[src/rtl/spi_arb_pkg.sv]
// rtl/spi_arb_pkg.sv - shared types and constants for the SPI flash arbiter
//
// Purpose : FSM state encoding, requester port indices and counter widths
//           used by spi_flash_arbiter and spi_arb_downcounter.
// Ports   : none (package).
package spi_arb_pkg;

  typedef enum logic [1:0] {
    IDLE   = 2'd0,
    GRANT0 = 2'd1,
    GRANT1 = 2'd2,
    GAP    = 2'd3
  } state_t;

  localparam int PORT_DFU = 0;
  localparam int PORT_AUX = 1;

  localparam int GAP_W = 8;
  localparam int TMO_W = 24;

endpackage

[src/rtl/spi_arb_downcounter.sv]
// rtl/spi_arb_downcounter.sv - loadable down-counter with zero flag
//
// Purpose : Load a start value, count down by one per enabled cycle and
//           hold at zero. Used for the chip-select gap and grant timeout.
// Ports   : clk, resetn   - clock, synchronous active-low reset
//           i_load        - load i_load_val (wins over i_dec)
//           i_load_val    - value to load
//           i_dec         - decrement enable (saturates at zero)
//           o_zero        - count is zero
module spi_arb_downcounter #(
  parameter int W = 8
) (
  input  logic         clk,
  input  logic         resetn,
  input  logic         i_load,
  input  logic [W-1:0] i_load_val,
  input  logic         i_dec,
  output logic         o_zero
);

  logic [W-1:0] r_count;

  always_ff @(posedge clk) begin
    if (!resetn) begin
      r_count <= '0;
    end else if (i_load) begin
      r_count <= i_load_val;
    end else if (i_dec && (r_count != '0)) begin
      r_count <= r_count - 1'b1;
    end
  end

  assign o_zero = (r_count == '0);

endmodule

[src/rtl/spi_flash_arbiter.sv]
// rtl/spi_flash_arbiter.sv - two-port round-robin arbiter for one SPI flash
//
// Purpose : Grants the flash to one requester per whole transaction with
//           round-robin fairness, enforces a minimum csel-high gap between
//           owners and registers the pins driven to the flash.
// Ports   : clk, resetn            - clock, synchronous active-low reset
//           req[1:0], gnt[1:0]     - per-port request / registered grant
//           req_csel/sclk/mosi     - per-port SPI pins from requesters
//           req_miso[1:0]          - flash MISO routed to granted port only
//           flash_csel/sclk/mosi   - registered pins to the flash
//           flash_miso             - MISO from the flash
//           busy                   - not in IDLE
//           timeout                - one-cycle pulse on forced revoke
// Macro   : SPI_ARB_TIMEOUT_EN enables the grant-length limit and per-port
//           rearm; when undefined timeout is 0 and TIMEOUT_CYCLES is unused.
module spi_flash_arbiter
  import spi_arb_pkg::*;
#(
  parameter int               CS_GAP_CYCLES  = 4,
  parameter logic [TMO_W-1:0] TIMEOUT_CYCLES = 24'd12000000
) (
  input  logic       clk,
  input  logic       resetn,
  input  logic [1:0] req,
  output logic [1:0] gnt,
  input  logic [1:0] req_csel,
  input  logic [1:0] req_sclk,
  input  logic [1:0] req_mosi,
  output logic [1:0] req_miso,
  output logic       flash_csel,
  output logic       flash_sclk,
  output logic       flash_mosi,
  input  logic       flash_miso,
  output logic       busy,
  output logic       timeout
);

  localparam logic [GAP_W-1:0] GAP_LOAD = GAP_W'(CS_GAP_CYCLES - 1);

  state_t     r_state;
  logic [1:0] r_gnt;
  logic       r_csel;
  logic       r_sclk;
  logic       r_mosi;
  logic       r_rr;
  logic       r_timeout;

  logic       w_in_grant;
  logic       w_idx;
  logic [1:0] w_req_eff;
  logic       w_tmo_hit;
  logic       w_release;
  logic       w_grant_start;
  logic       w_pick;
  logic       w_gap_zero;

  assign w_in_grant    = (r_state == GRANT0) || (r_state == GRANT1);
  assign w_idx         = (r_state == GRANT1);
  assign w_grant_start = (r_state == IDLE) && (w_req_eff != 2'b00);
  // Contention goes to the round-robin pointer; otherwise the lone requester.
  assign w_pick        = (w_req_eff == 2'b11) ? r_rr : w_req_eff[PORT_AUX];
  assign w_release     = w_in_grant && (!req[w_idx] || w_tmo_hit);

`ifdef SPI_ARB_TIMEOUT_EN
  logic [1:0] r_blocked;
  logic       w_tmo_zero;

  // A port revoked by timeout stays blocked until its req is seen low.
  assign w_req_eff = req & ~r_blocked;
  assign w_tmo_hit = w_in_grant && w_tmo_zero && req[w_idx];

  spi_arb_downcounter #(.W(TMO_W)) u_tmo_cnt (
    .clk        (clk),
    .resetn     (resetn),
    .i_load     (w_grant_start),
    .i_load_val (TIMEOUT_CYCLES - 1'b1),
    .i_dec      (w_in_grant),
    .o_zero     (w_tmo_zero)
  );

  always_ff @(posedge clk) begin
    if (!resetn) begin
      r_blocked <= 2'b00;
    end else begin
      r_blocked <= (r_blocked & req) |
                   (w_tmo_hit ? (w_idx ? 2'b10 : 2'b01) : 2'b00);
    end
  end
`else
  logic w_unused_tmo;

  assign w_req_eff    = req;
  assign w_tmo_hit    = 1'b0;
  assign w_unused_tmo = ^TIMEOUT_CYCLES;
`endif

  spi_arb_downcounter #(.W(GAP_W)) u_gap_cnt (
    .clk        (clk),
    .resetn     (resetn),
    .i_load     (w_release),
    .i_load_val (GAP_LOAD),
    .i_dec      (r_state == GAP),
    .o_zero     (w_gap_zero)
  );

  always_ff @(posedge clk) begin
    if (!resetn) begin
      r_state   <= IDLE;
      r_gnt     <= 2'b00;
      r_csel    <= 1'b1;
      r_sclk    <= 1'b0;
      r_mosi    <= 1'b0;
      r_rr      <= PORT_DFU[0];
      r_timeout <= 1'b0;
    end else begin
      r_timeout <= w_tmo_hit;
      case (r_state)
        IDLE: begin
          if (w_grant_start) begin
            r_state <= w_pick ? GRANT1 : GRANT0;
            r_gnt   <= w_pick ? 2'b10 : 2'b01;
            r_rr    <= ~w_pick;
          end
        end
        GRANT0, GRANT1: begin
          if (w_release) begin
            // csel is forced high here even if the requester left it low.
            r_state <= GAP;
            r_gnt   <= 2'b00;
            r_csel  <= 1'b1;
            r_sclk  <= 1'b0;
            r_mosi  <= 1'b0;
          end else begin
            r_csel  <= req_csel[w_idx];
            r_sclk  <= req_sclk[w_idx];
            r_mosi  <= req_mosi[w_idx];
          end
        end
        GAP: begin
          if (w_gap_zero) begin
            r_state <= IDLE;
          end
        end
        default: r_state <= IDLE;
      endcase
    end
  end

  assign gnt        = r_gnt;
  assign flash_csel = r_csel;
  assign flash_sclk = r_sclk;
  assign flash_mosi = r_mosi;
  assign busy       = (r_state != IDLE);
  assign timeout    = r_timeout;
  assign req_miso   = {(r_state == GRANT1) & flash_miso,
                       (r_state == GRANT0) & flash_miso};

endmodule

[config.mk]
export PLATFORM = asap7
export DESIGN_NAME = spi_flash_arbiter
export DESIGN_NICKNAME = d
export VERILOG_FILES = /design/src/rtl/spi_arb_pkg.sv /design/src/rtl/spi_arb_downcounter.sv /design/src/rtl/spi_flash_arbiter.sv
export SDC_FILE = /design/constraint.sdc
export NUM_CORES = 1
export LEC_CHECK = 0
export BUFFER_PORTS_ARGS = -buffer_cell BUFx2_ASAP7_75t_R
export CELL_PAD_IN_SITES_DETAIL_PLACEMENT = 1
export CELL_PAD_IN_SITES_GLOBAL_PLACEMENT = 2
export CORE_ASPECT_RATIO = 0.9
export CORE_MARGIN = 1
export CORE_UTILIZATION = 37
export CORNER = BC
export CTS_CLUSTER_DIAMETER = 30
export DETAILED_ROUTE_END_ITERATION = 7
export GPL_TIMING_DRIVEN = 0
export HOLD_SLACK_MARGIN = 8.0
export PLACE_DENSITY = 0.93
export RECOVER_POWER = 50
export SKIP_CTS_REPAIR_TIMING = 1
export SYNTH_ARGS = -nofsm -noshare
export SYNTH_HDL_FRONTEND = slang
export SYNTH_SLANG_ARGS = --single-unit
[constraint.sdc]
# times in ps, capacitances in fF
create_clock -name clk -period 295 [get_ports clk]
set_input_delay 14.75 -clock clk [delete_from_list [all_inputs] [get_ports clk]]
set_output_delay 14.75 -clock clk [all_outputs]
set_load 1 [all_outputs]
Word-level counts from Yosys, hierarchy flattened

Index checks and enable logic that the tools add are counted.

Register bits: 16
Input bits: 11
Output and inout port bits: 9
Word-level logic and storage cells: 59

Add/subtract/negate cells: 1
$lt $le $gt $ge: 1
Equal/unequal tests: 7
Multiplexer cells: 21
Bitwise operators: 4
Reductions and logical operators: 17

Operators by type and width:

| cell                                                       | count |
|---|---|
| two-way mux 2 bit                                          | 7 |
| two-way mux 1 bit                                          | 12 |
| zero test 8 bit                                            | 1 |
| nonzero test 2 bit                                         | 4 |
| nonzero test 8 bit                                         | 1 |
| subtractor 8 x 1 -> 8 bit, second input constant           | 1 |
| equality test 2 bit, second input constant                 | 3 |
| one-hot mux 2 bit (3 select lines)                         | 1 |
| AND reduction 3 bit                                        | 2 |
| inequality test 2 bit, second input constant               | 2 |
| one-hot mux 2 bit (2 select lines)                         | 1 |
| OR reduction 2 bit                                         | 2 |
| logical AND 1 bit                                          | 3 |
| AND 1 bit                                                  | 2 |
| equality test 2 x 1 -> 1 bit, second input constant        | 1 |
| zero test 2 bit                                            | 1 |
| less-than comparator 1 x 2 -> 1 bit, second input constant | 1 |
| inequality test 2 x 1 -> 1 bit, second input constant      | 1 |
| NOT 1 bit                                                  | 2 |
| AND reduction 2 bit                                        | 1 |
| zero test 1 bit                                            | 1 |
| logical OR 1 bit                                           | 1 |

Logic depth before layout (Yosys ltp)

Gate-level depths: netlist of the first run.

Depth after elaboration: 7
Mapped depth: 6
Mapped depth without buffers: 5

Hierarchy

From an unflattened synthesis of the first run, not the netlist that was laid out.

Cells, all modules: 135
Area total of the unflattened synthesis: 17.073 sq um

Modules (own cells, without submodules):

| module              | times used | cells each | area each (sq um) | sequential area each (sq um) |
|---|---|---|---|---|
| spi_arb_downcounter | 1          | 67         | 8.675             | 2.333 |
| spi_flash_arbiter   | 1          | 68         | 8.398             | 2.333 |

Least setup slack after synthesis of the first run

No wires, ideal clock.

Kind: reg-to-reg
From: reg u_gap_cnt.r_count[4]
To: reg u_gap_cnt.r_count[4]
Setup time: 15.0 ps
Arrival time: 151.3 ps
Data required time: 280.0 ps
Slack: 128.7 ps
Stages on the path, launching flop included: 6
Path buffers: 0
Period minus slack after synthesis: 166.3 ps
Cells stage by stage: DFFHQNx1 -> AND4x1 -> AOI211x1 -> AND2x2 -> XNOR2x1 -> AND2x2

Longest elaborated chain between the ends: 2
Elaborated cells on any way between the ends: 3
Classes of those cells: 1 x add/sub; 2 x reduce/logical

RTL lines:

| item                                                              | line                      | text |
|---|---|---|
| start: declaration                                                | spi_arb_downcounter.sv:21 | `logic [W-1:0] r_count;` |
| start signal: assignment                                          | spi_arb_downcounter.sv:27 | `r_count <= i_load_val;` |
| start signal: assignment                                          | spi_arb_downcounter.sv:29 | `r_count <= r_count - 1'b1;` |
| branches (longest 2 deep; another with subtractor 8 x 1 -> 8 bit) | -                         |  |

Several ways; the timed one is not identified.
A chain may end at the register's enable or synchronous reset.

Worst setup path after layout of the first run

From: reg r_state[0]
To: reg r_state[1]

Longest elaborated chain between the ends: 7
Elaborated cells on any way between the ends: 16
Classes of those cells: 6 x eq/ne; 3 x mux; 7 x reduce/logical

RTL lines:

| item                                                 | line                                                                       | text |
|---|---|---|
| start: declaration                                   | spi_flash_arbiter.sv:40                                                    | `state_t r_state;` |
| start signal: assignment                             | spi_flash_arbiter.sv:120                                                   | `r_state <= w_pick ? GRANT1 : GRANT0;` |
| equality test 2 bit                                  | spi_flash_arbiter.sv:57, spi_flash_arbiter.sv:58, spi_flash_arbiter.sv:117 |  |
| two-way mux 1 bit (not written as such) (2 in a row) | spi_flash_arbiter.sv:62                                                    | `assign w_release = w_in_grant && (!req[w_idx] \|\| w_tmo_hit);` |
| zero test 1 bit                                      | spi_flash_arbiter.sv:62                                                    |  |
| logical AND 1 bit                                    | spi_flash_arbiter.sv:62                                                    |  |
| inequality test 2 x 1 -> 1 bit (no source line)      | -                                                                          |  |
| AND reduction 3 bit (no source line)                 | -                                                                          |  |

Parallel ways exist; a longest one is shown, timed or not. The select of a mux whose other input is x is not followed.

==> results of run 1 <==
## registers in the layout, summed over array words and instances (netlist names)
signal and count:
flash_mosi 1, u_gap_cnt.r_count 8, gnt 2, flash_sclk 1, r_rr 1, flash_csel 1
r_state 2
## worst max-delay path by stage
stage / cells past startpoint / slack, ps / endpoint / from
2_1_floorplan: 5 / 129 / u_gap_cnt.r_count[4]$_SDFFE_PP0P_ / u_gap_cnt.r_count[4]$_SDFFE_PP0P_
3_3_place_gp: 5 / 121 / u_gap_cnt.r_count[4]$_SDFFE_PP0P_ / u_gap_cnt.r_count[4]$_SDFFE_PP0P_
3_5_place_dp: 5 / 121 / u_gap_cnt.r_count[4]$_SDFFE_PP0P_ / u_gap_cnt.r_count[4]$_SDFFE_PP0P_
4_1_cts: 5 / 125 / u_gap_cnt.r_count[4]$_SDFFE_PP0P_ / u_gap_cnt.r_count[4]$_SDFFE_PP0P_
5_1_grt: 6 / 102 / r_state[1]$_SDFFE_PN0P_ / r_state[0]$_SDFFE_PN0P_
6_report: 6 / 109 / r_state[1]$_SDFFE_PN0P_ / r_state[0]$_SDFFE_PN0P_
## critical path, cell delays in order (launching register included)
cell	delay (ps)
DFFHQNx1	36
BUFx2	25
AND2x2	24
AO22x1	20
AO21x1	28
OA211x2	33
OA21x2	17
## power groups by stage
stage | clock (mW) | combinational (mW) | sequential [mW]
after global placement | 0 | 0.156 | 0.119
after global routing | 0.0407 | 0.161 | 0.117
after CTS | 0.0388 | 0.158 | 0.117
final | 0.0381 | 0.152 | 0.116
after detailed placement | 0 | 0.158 | 0.120
after floorplan | 0 | 0.131 | 0.119
## stage by stage
step                      setup WS [ps]  power, mW  std cells  cell area [µm²]
after floorplan                     129      0.250        103             13.2
after global placement              121      0.276        161             15.7
after detailed placement            121      0.278        161             15.7
after global routing                102      0.318        165             15.9
after CTS                           125      0.314        164             15.9
final                               109      0.306        165             15.9
## kinds of logic (layout without fill, tap and decap cells)
| kind of cell | Yosys count | after routing |
|---|---|---|
| AO/OA/AOI/OAI | 28 | 28 |
| XOR/XNOR | 5 | 5 |
| buffers and inverters | 16 | 38 |
| flip-flops | 16 | 16 |
| other | 1 | 1 |
| AND/OR/NAND/NOR | 37 | 37 |
## placed cells by master, fill, tap and decap left out, types with 3 or more instances in the layout
cell type   n
AO21x1      3
AND4x1      4
NAND2x1     9
AND3x1      9
OA211x2     3
DFFHQNx1   16
BUFx2      25
AND2x2      9
NOR2x1      3
INVx1      11
OA21x2     11
AOI21x1     4
## per-layer routing
| layer | wire (µm) | share of wire (%) | GRT usage [%] | vias to the layer above |
|---|---|---|---|---|
| M1 | - | - | - | 390 |
| M2 | 97 | 43 | 10.3 | 489 |
| M3 | 103 | 46 | 9.58 | 30 |
| M4 | 11 | 4.9 | 2.58 | 17 |
| M5 | 14 | 6.2 | 1.87 | 0 |
| M6 | 0 | 0 | 0 | 0 |
| M7 | 0 | 0 | 0 | - |
## area by class of cell
cell class,count,area share (%)
clock buffer,3,1.38
sequential,16,29.4
buffer,4,2.30
timing repair buffer,19,8.73
inverter,12,3.40
multi-input combinational,70,47.2
tie,1,0.276
tap,40,7.35
==> results.ini, run 1 <==
[hold_path]
hold_path_class=in2reg
hold_depth=4
min_from=req_csel[1]
holdPathEnd=flash_csel$_SDFFE_PN1P_

[critical_path]
arrival_ps=216
reg2reg_to=r_state[1]$_SDFFE_PN0P_
r2r_slack_ps=109
required_ps=325
worst_setup_path_end_kind=flip-flop
reg2reg_depth=6
r2r-start=r_state[0]$_SDFFE_PN0P_
crit_path_max_fanout=10
critPathLaunchType=flip-flop
crit_type=reg2reg

[sta]
period_needed_ps=186
finalSetupTns_ps=0
final-setup-viol-count=0
holdWs_ps=8.41
fin_skew_ps=2.83
slew_violations=0
min_period_over_period_pct=63.1
relSlewSlack_pct=86.4
hold_viol_final=0
tightest_slew_ps=43.7
rsz0062_at_grt=false
fmax_mhz=5370

[synth]
ys_warn_count=1
synth_area_per_cell_um2=0.129
yosys_register_bits=16
synth_comb_area_leader=simple AND/OR/NAND/NOR gates
synth-compound-area-share_pct=24.3
synth-async-reset-ratio_pct=0
synth_common_cells=DFFHQNx1 (16), INVx1 (11), OA21x2 (11)
synth_ff_type=DFFHQNx1
ys_top_cells_by_area=DFFHQNx1 (35%), OA21x2 (8.5%), AND3x1 (5.9%)
yosysSeqAreaShare_pct=35.2
yosys.area_share.simple_pct=26.4
synth-xor-area-share_pct=6.28
synth_fa_ha_area_share_pct=0
synth_area_leader_cell=DFFHQNx1
synthesis.area_um2=13.2
synthCells=103
yosysTopAreaCellShare_pct=35.2
syn_nets=114
yosysMostFrequentCell=DFFHQNx1
netlist-cell-type-count=27

[route]
num_vias=926
drt_first_pass_iters=2
drtIter0Drc=33
avgViaCountPerCell=5.61
wl_per_cell_um=1.37
wirelength_um=226
drcViolationCount=0
detail-route-antenna-nets=0

[floorplan]
coreArea_um2=33.8
placementRows=20
fp.dieH_um=7.68
die_w_um=8.31
die_area_um2=63.7
start_util_pct=39.1
ioPinCount=20

[finish]
nFillCells=227
regArea_um2=4.67
drive_gt1_share_pct=45.6
syn2layout_area_growth_pct=19.8
nets=138
diodes=0
fin_util_pct=46.9
multiInputGateArea_um2=7.48

[pwr]
irDropWorstVdd_uv=3610
p_sw_share_pct=36.3
power_density_nw_per_um2=19300
power.leakage_nw=9.95
p_sw_uw=111
p_clk_share_pct=12.5
p_int_uw=195
pwr-share-seq_pct=37.9
combPwrFrac_pct=49.6

[global_route]
grt_max_degree=11
track_usage_pct=4.94
grt-ovfl-total=0
grt_pass1_wl_um=396
grt_pass1_vias=963

[clock_tree]
clkLatencyLatePin_ps=32
cts_max_level=1
clockBufferDepth=2
clkTransAtPathRegs_ps=20
cts_tree=done
cts.sinks=16
cts_inserted_buffers=3
clockRootBuffer=BUFx2

[outcome]
status=complete, no violations

[placed_design]
dp_hpwl_um=186
numPortBuffers=18
gp_congestion=0.472

[run]
drv_cap=0

Power figures use the tool's default switching activity.
==> run 2: changes to the inputs <==
--- a/config.mk
+++ b/config.mk
@@ -10,13 +10,13 @@
 export CELL_PAD_IN_SITES_GLOBAL_PLACEMENT = 2
 export CORE_ASPECT_RATIO = 0.9
 export CORE_MARGIN = 1
-export CORE_UTILIZATION = 37
+export CORE_UTILIZATION = 31
 export CORNER = BC
 export CTS_CLUSTER_DIAMETER = 30
 export DETAILED_ROUTE_END_ITERATION = 7
 export GPL_TIMING_DRIVEN = 0
 export HOLD_SLACK_MARGIN = 8.0
-export PLACE_DENSITY = 0.93
+export PLACE_DENSITY = 0.84
 export RECOVER_POWER = 50
 export SKIP_CTS_REPAIR_TIMING = 1
 export SYNTH_ARGS = -nofsm -noshare
==> constraint.sdc (replaced) <==
# times in ps, capacitances in fF
create_clock -name clk -period 155 [get_ports clk]
set_input_delay 7.75 -clock clk [delete_from_list [all_inputs] [get_ports clk]]
set_output_delay 7.75 -clock clk [all_outputs]
set_load 1 [all_outputs]
==> run 2 against run 1 <==
Against the previous run: the run now ends with setup timing unresolved; combinational power is 130% higher; wire length grew 17%; first-iteration DRC count fell by 64%; clock power rose to 2.5 times the previous value; register-to-register slack lost 120 ps; sequential share of layout area shrank 3.2 points; clock skew is 0.49 ps lower; cell count grew 13%; die area grew 14%; sequential power up 91%; critical endpoint is now u_gap_cnt.r_count[5]$_SDFFE_PP0P_.
==> results.ini, run 2 (synthesis results as in run 1) <==
[sta]
fmax_mhz=6150  ; +15%
final-setup-viol-count=12  ; +12
setup_ws_ps=-7.58  ; -116 ps
period_needed_ps=163  ; -23.6 ps
slew_violations=0  ; unchanged
fin_skew_ps=2.34  ; -0.493 ps
tightest_slew_ps=39.6  ; -4.11 ps
hold_viol_final=0  ; unchanged
holdWs_ps=8.60  ; +0.192 ps
min_period_over_period_pct=105  ; +42 points
finalSetupTns_ps=-48.0  ; -48.0 ps
relSlewSlack_pct=87.6  ; +1.3 points
rsz0062_at_grt=true

[critical_path]
critPathLaunchType=flip-flop
reg2reg_to=u_gap_cnt.r_count[5]$_SDFFE_PP0P_
crit_chain=BUFx6f > OR2x6 > AOI211x1 > AND3x1 > XNOR2x1 > AND2x2
crit_type=reg2reg
r2r-start=r_state[0]$_SDFFE_PN0P_
arrival_ps=189  ; -27 ps
cpLargestDelayFamily=simple AND/OR/NAND/NOR gates
crit_path_max_fanout=6  ; -4
r2r_slack_ps=-8  ; -116 ps
max_stage_delay_ps=40  ; +4 ps
required_ps=181  ; -144 ps
path_buf_inv=1  ; unchanged
worst_setup_path_end_kind=flip-flop
reg2reg_depth=6  ; unchanged
slowest_stage=DFFHQNx1

[clock_tree]
clkLatencyLatePin_ps=33  ; about the same
cts_tree=done
cts.sinks=16  ; unchanged
cts_max_level=1  ; unchanged
cts_inserted_buffers=3  ; unchanged
clkTransAtPathRegs_ps=23  ; +2 ps
clockBufferDepth=2  ; unchanged
clockRootBuffer=BUFx2

[global_route]
track_usage_pct=4.54  ; -0.40 points
grt_pass1_vias=973  ; +1.0%
grt_pass1_wl_um=420  ; +6.1%
grt-ovfl-total=0  ; unchanged
grt_max_degree=11  ; unchanged

[route]
avgViaCountPerCell=5.34  ; -4.8%
drtIter0Drc=12  ; -64%
num_vias=999  ; +7.9%
drcViolationCount=0  ; unchanged
detail-route-antenna-nets=0  ; unchanged
wl_per_cell_um=1.41  ; +3.1%
wirelength_um=264  ; +17%
drt_first_pass_iters=2  ; unchanged

[floorplan]
start_util_pct=32.5  ; -6.6 points
die_area_um2=72.9  ; +14%
coreArea_um2=40.7  ; +20%
fp.dieH_um=8.20  ; +6.8%
die_w_um=8.89  ; +7.0%
placementRows=22  ; +10%
ioPinCount=20  ; unchanged

[placed_design]
placed_area_um2=15.8  ; +0.74%
numPortBuffers=18  ; unchanged
dp_hpwl_um=198  ; +6.6%
numPlacedInstances=165  ; +2.5%
gp_congestion=0.460  ; -2.4%

[finish]
finalInstanceArea_um2=17.8  ; +12%
nFillCells=268  ; +18%
multiInputGateArea_um2=7.67  ; +2.5%
regArea_um2=4.67  ; unchanged
final_cell_mix=BUFx2 (27), DFFHQNx1 (16), BUFx3 (14), INVx1 (11), OA21x2 (11)
instances_no_fill=187  ; +13%
final_common_cell=BUFx2
diodes=0  ; unchanged
nets=155  ; +12%
syn2layout_area_growth_pct=34.5
largest_reg_flops=8  ; unchanged
regMostFlops=u_gap_cnt.r_count
fin_util_pct=43.7  ; -3.2 points
drive_gt1_share_pct=54.5  ; +8.9 points

[pwr]
irDropWorstVdd_uv=8340  ; +130%
power.leakage_nw=12.0  ; +21%
power_density_nw_per_um2=37800  ; +96%

[hold_path]
holdPathEnd=r_rr$_SDFFE_PN0P_
hold_path_class=in2reg
min_from=req[0]
hold_depth=4  ; unchanged

[run]
drv_cap=0  ; unchanged

[outcome]
violations=setup timing
status=finished, violations left

-- run 2: where the power goes --
part | switching (mW) | internal, mW | leakage, nW | total (mW)
clock network | 0.0546 | 0.0418 | 0.217 | 0.0963
logic | 0.166 | 0.189 | 9.22 | 0.356
registers | 0.0175 | 0.203 | 2.57 | 0.221
total | 0.238 | 0.434 | 12.0 | 0.673
-- run 2: metal layers --
layer	up-vias	GRT usage (%)	routed length (µm)
M7	-	0	0
M6	0	0	0
M5	0	2.26	16
M4	19	1.37	9
M3	27	9.12	136
M2	528	9.42	103
M1	425	-	-
-- run 2: worst max-delay path by stage --
stage / startpoint / endpoint / slack (ps) / cells after the start
after global routing: r_state[1]$_SDFFE_PN0P_ / u_gap_cnt.r_count[5]$_SDFFE_PP0P_ / -12 / 6
final: r_state[0]$_SDFFE_PN0P_ / u_gap_cnt.r_count[5]$_SDFFE_PP0P_ / -8 / 6
after CTS: u_gap_cnt.r_count[6]$_SDFFE_PP0P_ / u_gap_cnt.r_count[4]$_SDFFE_PP0P_ / -15 / 5
after floorplan: r_state[0]$_SDFFE_PN0P_ / u_gap_cnt.r_count[5]$_SDFFE_PP0P_ / -9 / 6
after global placement: u_gap_cnt.r_count[4]$_SDFFE_PP0P_ / u_gap_cnt.r_count[4]$_SDFFE_PP0P_ / -16 / 5
after detailed placement: u_gap_cnt.r_count[4]$_SDFFE_PP0P_ / u_gap_cnt.r_count[4]$_SDFFE_PP0P_ / -16 / 5
-- run 2: per-stage QoR --
stage                     total power [mW]  setup WS [ps]
after CTS                            0.622          -15.1
final                                0.673          -7.58
after global placement               0.525          -16.2
after global routing                 0.695          -12.4
after detailed placement             0.530          -16.4
after floorplan                      0.476          -9.19
-- run 2: layout make-up --
class,count,area share [%]
flip-flops and latches,16,26.2
plain buffers,4,2.46
multi-input cells,70,43.1
tie cells,1,0.246
inverters,12,3.03
clock buffers,4,1.88
repair buffers,36,15.9
well taps,44,7.21
-- run 2: tightest hold or removal path, cell delays in order --
cell     delay, ps
BUFx2           13
NAND2x1         10
NOR2x1           7
OA21x2          16
==> run 3: changes to the inputs <==
--- a/config.mk
+++ b/config.mk
@@ -10,13 +10,12 @@
 export CELL_PAD_IN_SITES_GLOBAL_PLACEMENT = 2
 export CORE_ASPECT_RATIO = 0.9
 export CORE_MARGIN = 1
-export CORE_UTILIZATION = 31
+export CORE_UTILIZATION = 35
 export CORNER = BC
 export CTS_CLUSTER_DIAMETER = 30
 export DETAILED_ROUTE_END_ITERATION = 7
-export GPL_TIMING_DRIVEN = 0
 export HOLD_SLACK_MARGIN = 8.0
-export PLACE_DENSITY = 0.84
+export PLACE_DENSITY = 0.89
 export RECOVER_POWER = 50
 export SKIP_CTS_REPAIR_TIMING = 1
 export SYNTH_ARGS = -nofsm -noshare
==> constraint.sdc (replaced) <==
# times in ps, capacitances in fF
create_clock -name clk -period 160 [get_ports clk]
set_input_delay 8 -clock clk [delete_from_list [all_inputs] [get_ports clk]]
set_output_delay 8 -clock clk [all_outputs]
set_load 1 [all_outputs]
==> run 3 against run 2 <==
Against the previous run: worst hold slack improved by 0.78 ps; maximum frequency is essentially flat; the flow still finishes with violations (setup timing); clock power down 4.4%; wire length increased by 6.4%; largest power group unchanged; non-clock buffer count increased by 3; largest cell class unchanged; register-to-register slack improved by 5 ps.
==> results.ini, run 3 (synthesis results as in run 1) <==
[floorplan]
ioPinCount=20  ; unchanged
die_area_um2=66.4  ; -8.8%
coreArea_um2=36.4  ; -11%
fp.dieH_um=7.83  ; -4.5%
die_w_um=8.48  ; -4.6%
start_util_pct=36.3  ; +3.8 points
placementRows=21  ; -4.5%

[sta]
holdWs_ps=9.38  ; +0.777 ps
finalSetupTns_ps=-4.49  ; +43.5 ps
rsz0062_at_grt=true
min_period_over_period_pct=102  ; -3.2 points
slew_violations=0  ; unchanged
final-setup-viol-count=2  ; -10
fin_skew_ps=2.07  ; -0.264 ps
setup_ws_ps=-2.71  ; +4.88 ps
relSlewSlack_pct=87.6  ; about the same
fmax_mhz=6150  ; about the same
hold_viol_final=0  ; unchanged
tightest_slew_ps=39.6  ; +0.0496 ps
period_needed_ps=163  ; +0.124 ps

[finish]
syn2layout_area_growth_pct=35.6
nets=158  ; +1.9%
regMostFlops=u_gap_cnt.r_count
diodes=0  ; unchanged
nFillCells=262  ; -2.2%
drive_gt1_share_pct=57.5  ; +3.0 points
final_cell_mix=BUFx2 (26), BUFx3 (19), DFFHQNx1 (14), OA21x2 (11)
final_common_cell=BUFx2
instances_no_fill=188  ; +0.53%
largest_reg_flops=8  ; unchanged
finalInstanceArea_um2=17.9  ; +0.82%

[critical_path]
max_stage_delay_ps=55  ; +15 ps
arrival_ps=198  ; +9 ps
crit_type=reg2reg
required_ps=195  ; +14 ps
critPathLaunchType=flip-flop
crit_chain=AND2x4 > AO22x2 > AO21x2 > OA211x2 > OA21x2
crit_path_max_fanout=6  ; unchanged
slowest_stage=DFFHQNx2
worst_setup_path_end_kind=flip-flop

[clock_tree]
clockBufferDepth=2  ; unchanged
cts_tree=done
cts_max_level=1  ; unchanged
clkLatencyLatePin_ps=33  ; about the same
clkTransAtPathRegs_ps=22  ; about the same
clockRootBuffer=BUFx2
cts.sinks=16  ; unchanged
cts_inserted_buffers=3  ; unchanged

[route]
wl_per_cell_um=1.49  ; +5.9%
detail-route-antenna-nets=0  ; unchanged
wirelength_um=281  ; +6.4%
avgViaCountPerCell=5.35  ; +0.17%
drtIter0Drc=9  ; -3
num_vias=1006  ; +0.70%
drt_first_pass_iters=2  ; unchanged
drcViolationCount=0  ; unchanged

[placed_design]
placed_area_um2=17.1  ; +7.7%
dp_hpwl_um=228  ; +15%
gp_congestion=0.493  ; +7.1%
numPortBuffers=18  ; unchanged
numPlacedInstances=178  ; +7.9%
pre_cts_ws_ps=-12.0  ; +4.41 ps

[outcome]
violations=setup timing
status=finished, violations left

[global_route]
track_usage_pct=5.67  ; +1.1 points
grt_pass1_vias=1083  ; +11%
grt_max_degree=13  ; +2
grt-ovfl-total=0  ; unchanged
grt_pass1_wl_um=464  ; +10%

[pwr]
irDropWorstVdd_uv=7650  ; -8.2%
power_density_nw_per_um2=36600  ; -3.1%
power.leakage_nw=12.5  ; +3.8%

[run]
drv_cap=0  ; unchanged

[hold_path]
hold_path_class=in2reg

[run 3: cell count changes in the layout (fill, tap and decap cells not counted), moves of 2 or more]
cell and delta:
INVx1 -2, DFFHQNx2 +2, DFFHQNx1 -2, BUFx3 +5
[run 3: path summary, 6_finish.rpt]
kind | from | end | cells after the start | slack (ps)
min reg2reg | gnt[0]$_SDFFE_PN0P_ | gnt[0]$_SDFFE_PN0P_ | 1 | 41
max reg2reg | r_state[1]$_SDFFE_PN0P_ | r_state[1]$_SDFFE_PN0P_ | 5 | -3
max | r_state[1]$_SDFFE_PN0P_ | r_state[1]$_SDFFE_PN0P_ | 5 | -3
min | resetn | u_gap_cnt.r_count[2]$_SDFFE_PP0P_ | 3 | 9
[run 3: where the power goes]
group | internal [mW] | switching, mW | leakage, nW
Sequential | 0.199 | 0.0259 | 2.65
Clock | 0.0404 | 0.0517 | 0.217
Combinational | 0.187 | 0.154 | 9.60
[run 3: through the flow]
step,utilization [%],total power [mW]
2_1_floorplan,-,0.461
3_3_place_gp,46.8,0.554
3_5_place_dp,46.8,0.560
4_1_cts,47.7,0.648
5_1_grt,49.3,0.681
6_report,49.3,0.657
[run 3: area by class of cell]
cell class | count | area (µm²) | share of cell area (%)
well taps | 42 | 1.22 | 6.82
tie cells | 1 | 0.0437 | 0.244
flip-flops and latches | 16 | 4.69 | 26.2
repair buffers | 43 | 3.48 | 19.4
multi-input cells | 70 | 7.57 | 42.2
inverters | 12 | 0.598 | 3.33
clock buffers | 4 | 0.335 | 1.87
[run 3: per-layer routing]
metal / vias up / global-route usage (%) / wire length [µm]
M4: 16 / 2.64 / 16
M3: 31 / 12.0 / 139
M7: - / 0 / 0
M1: 432 / - / -
M6: 0 / 0 / 0
M5: 0 / 1.56 / 13
M2: 527 / 11.5 / 111
[run 3: critical path, delay by kind of cell (launching register included)]
family | cells | cell delay [ps]
compound gates | 4 | 88
flops | 1 | 55
simple gates | 1 | 21
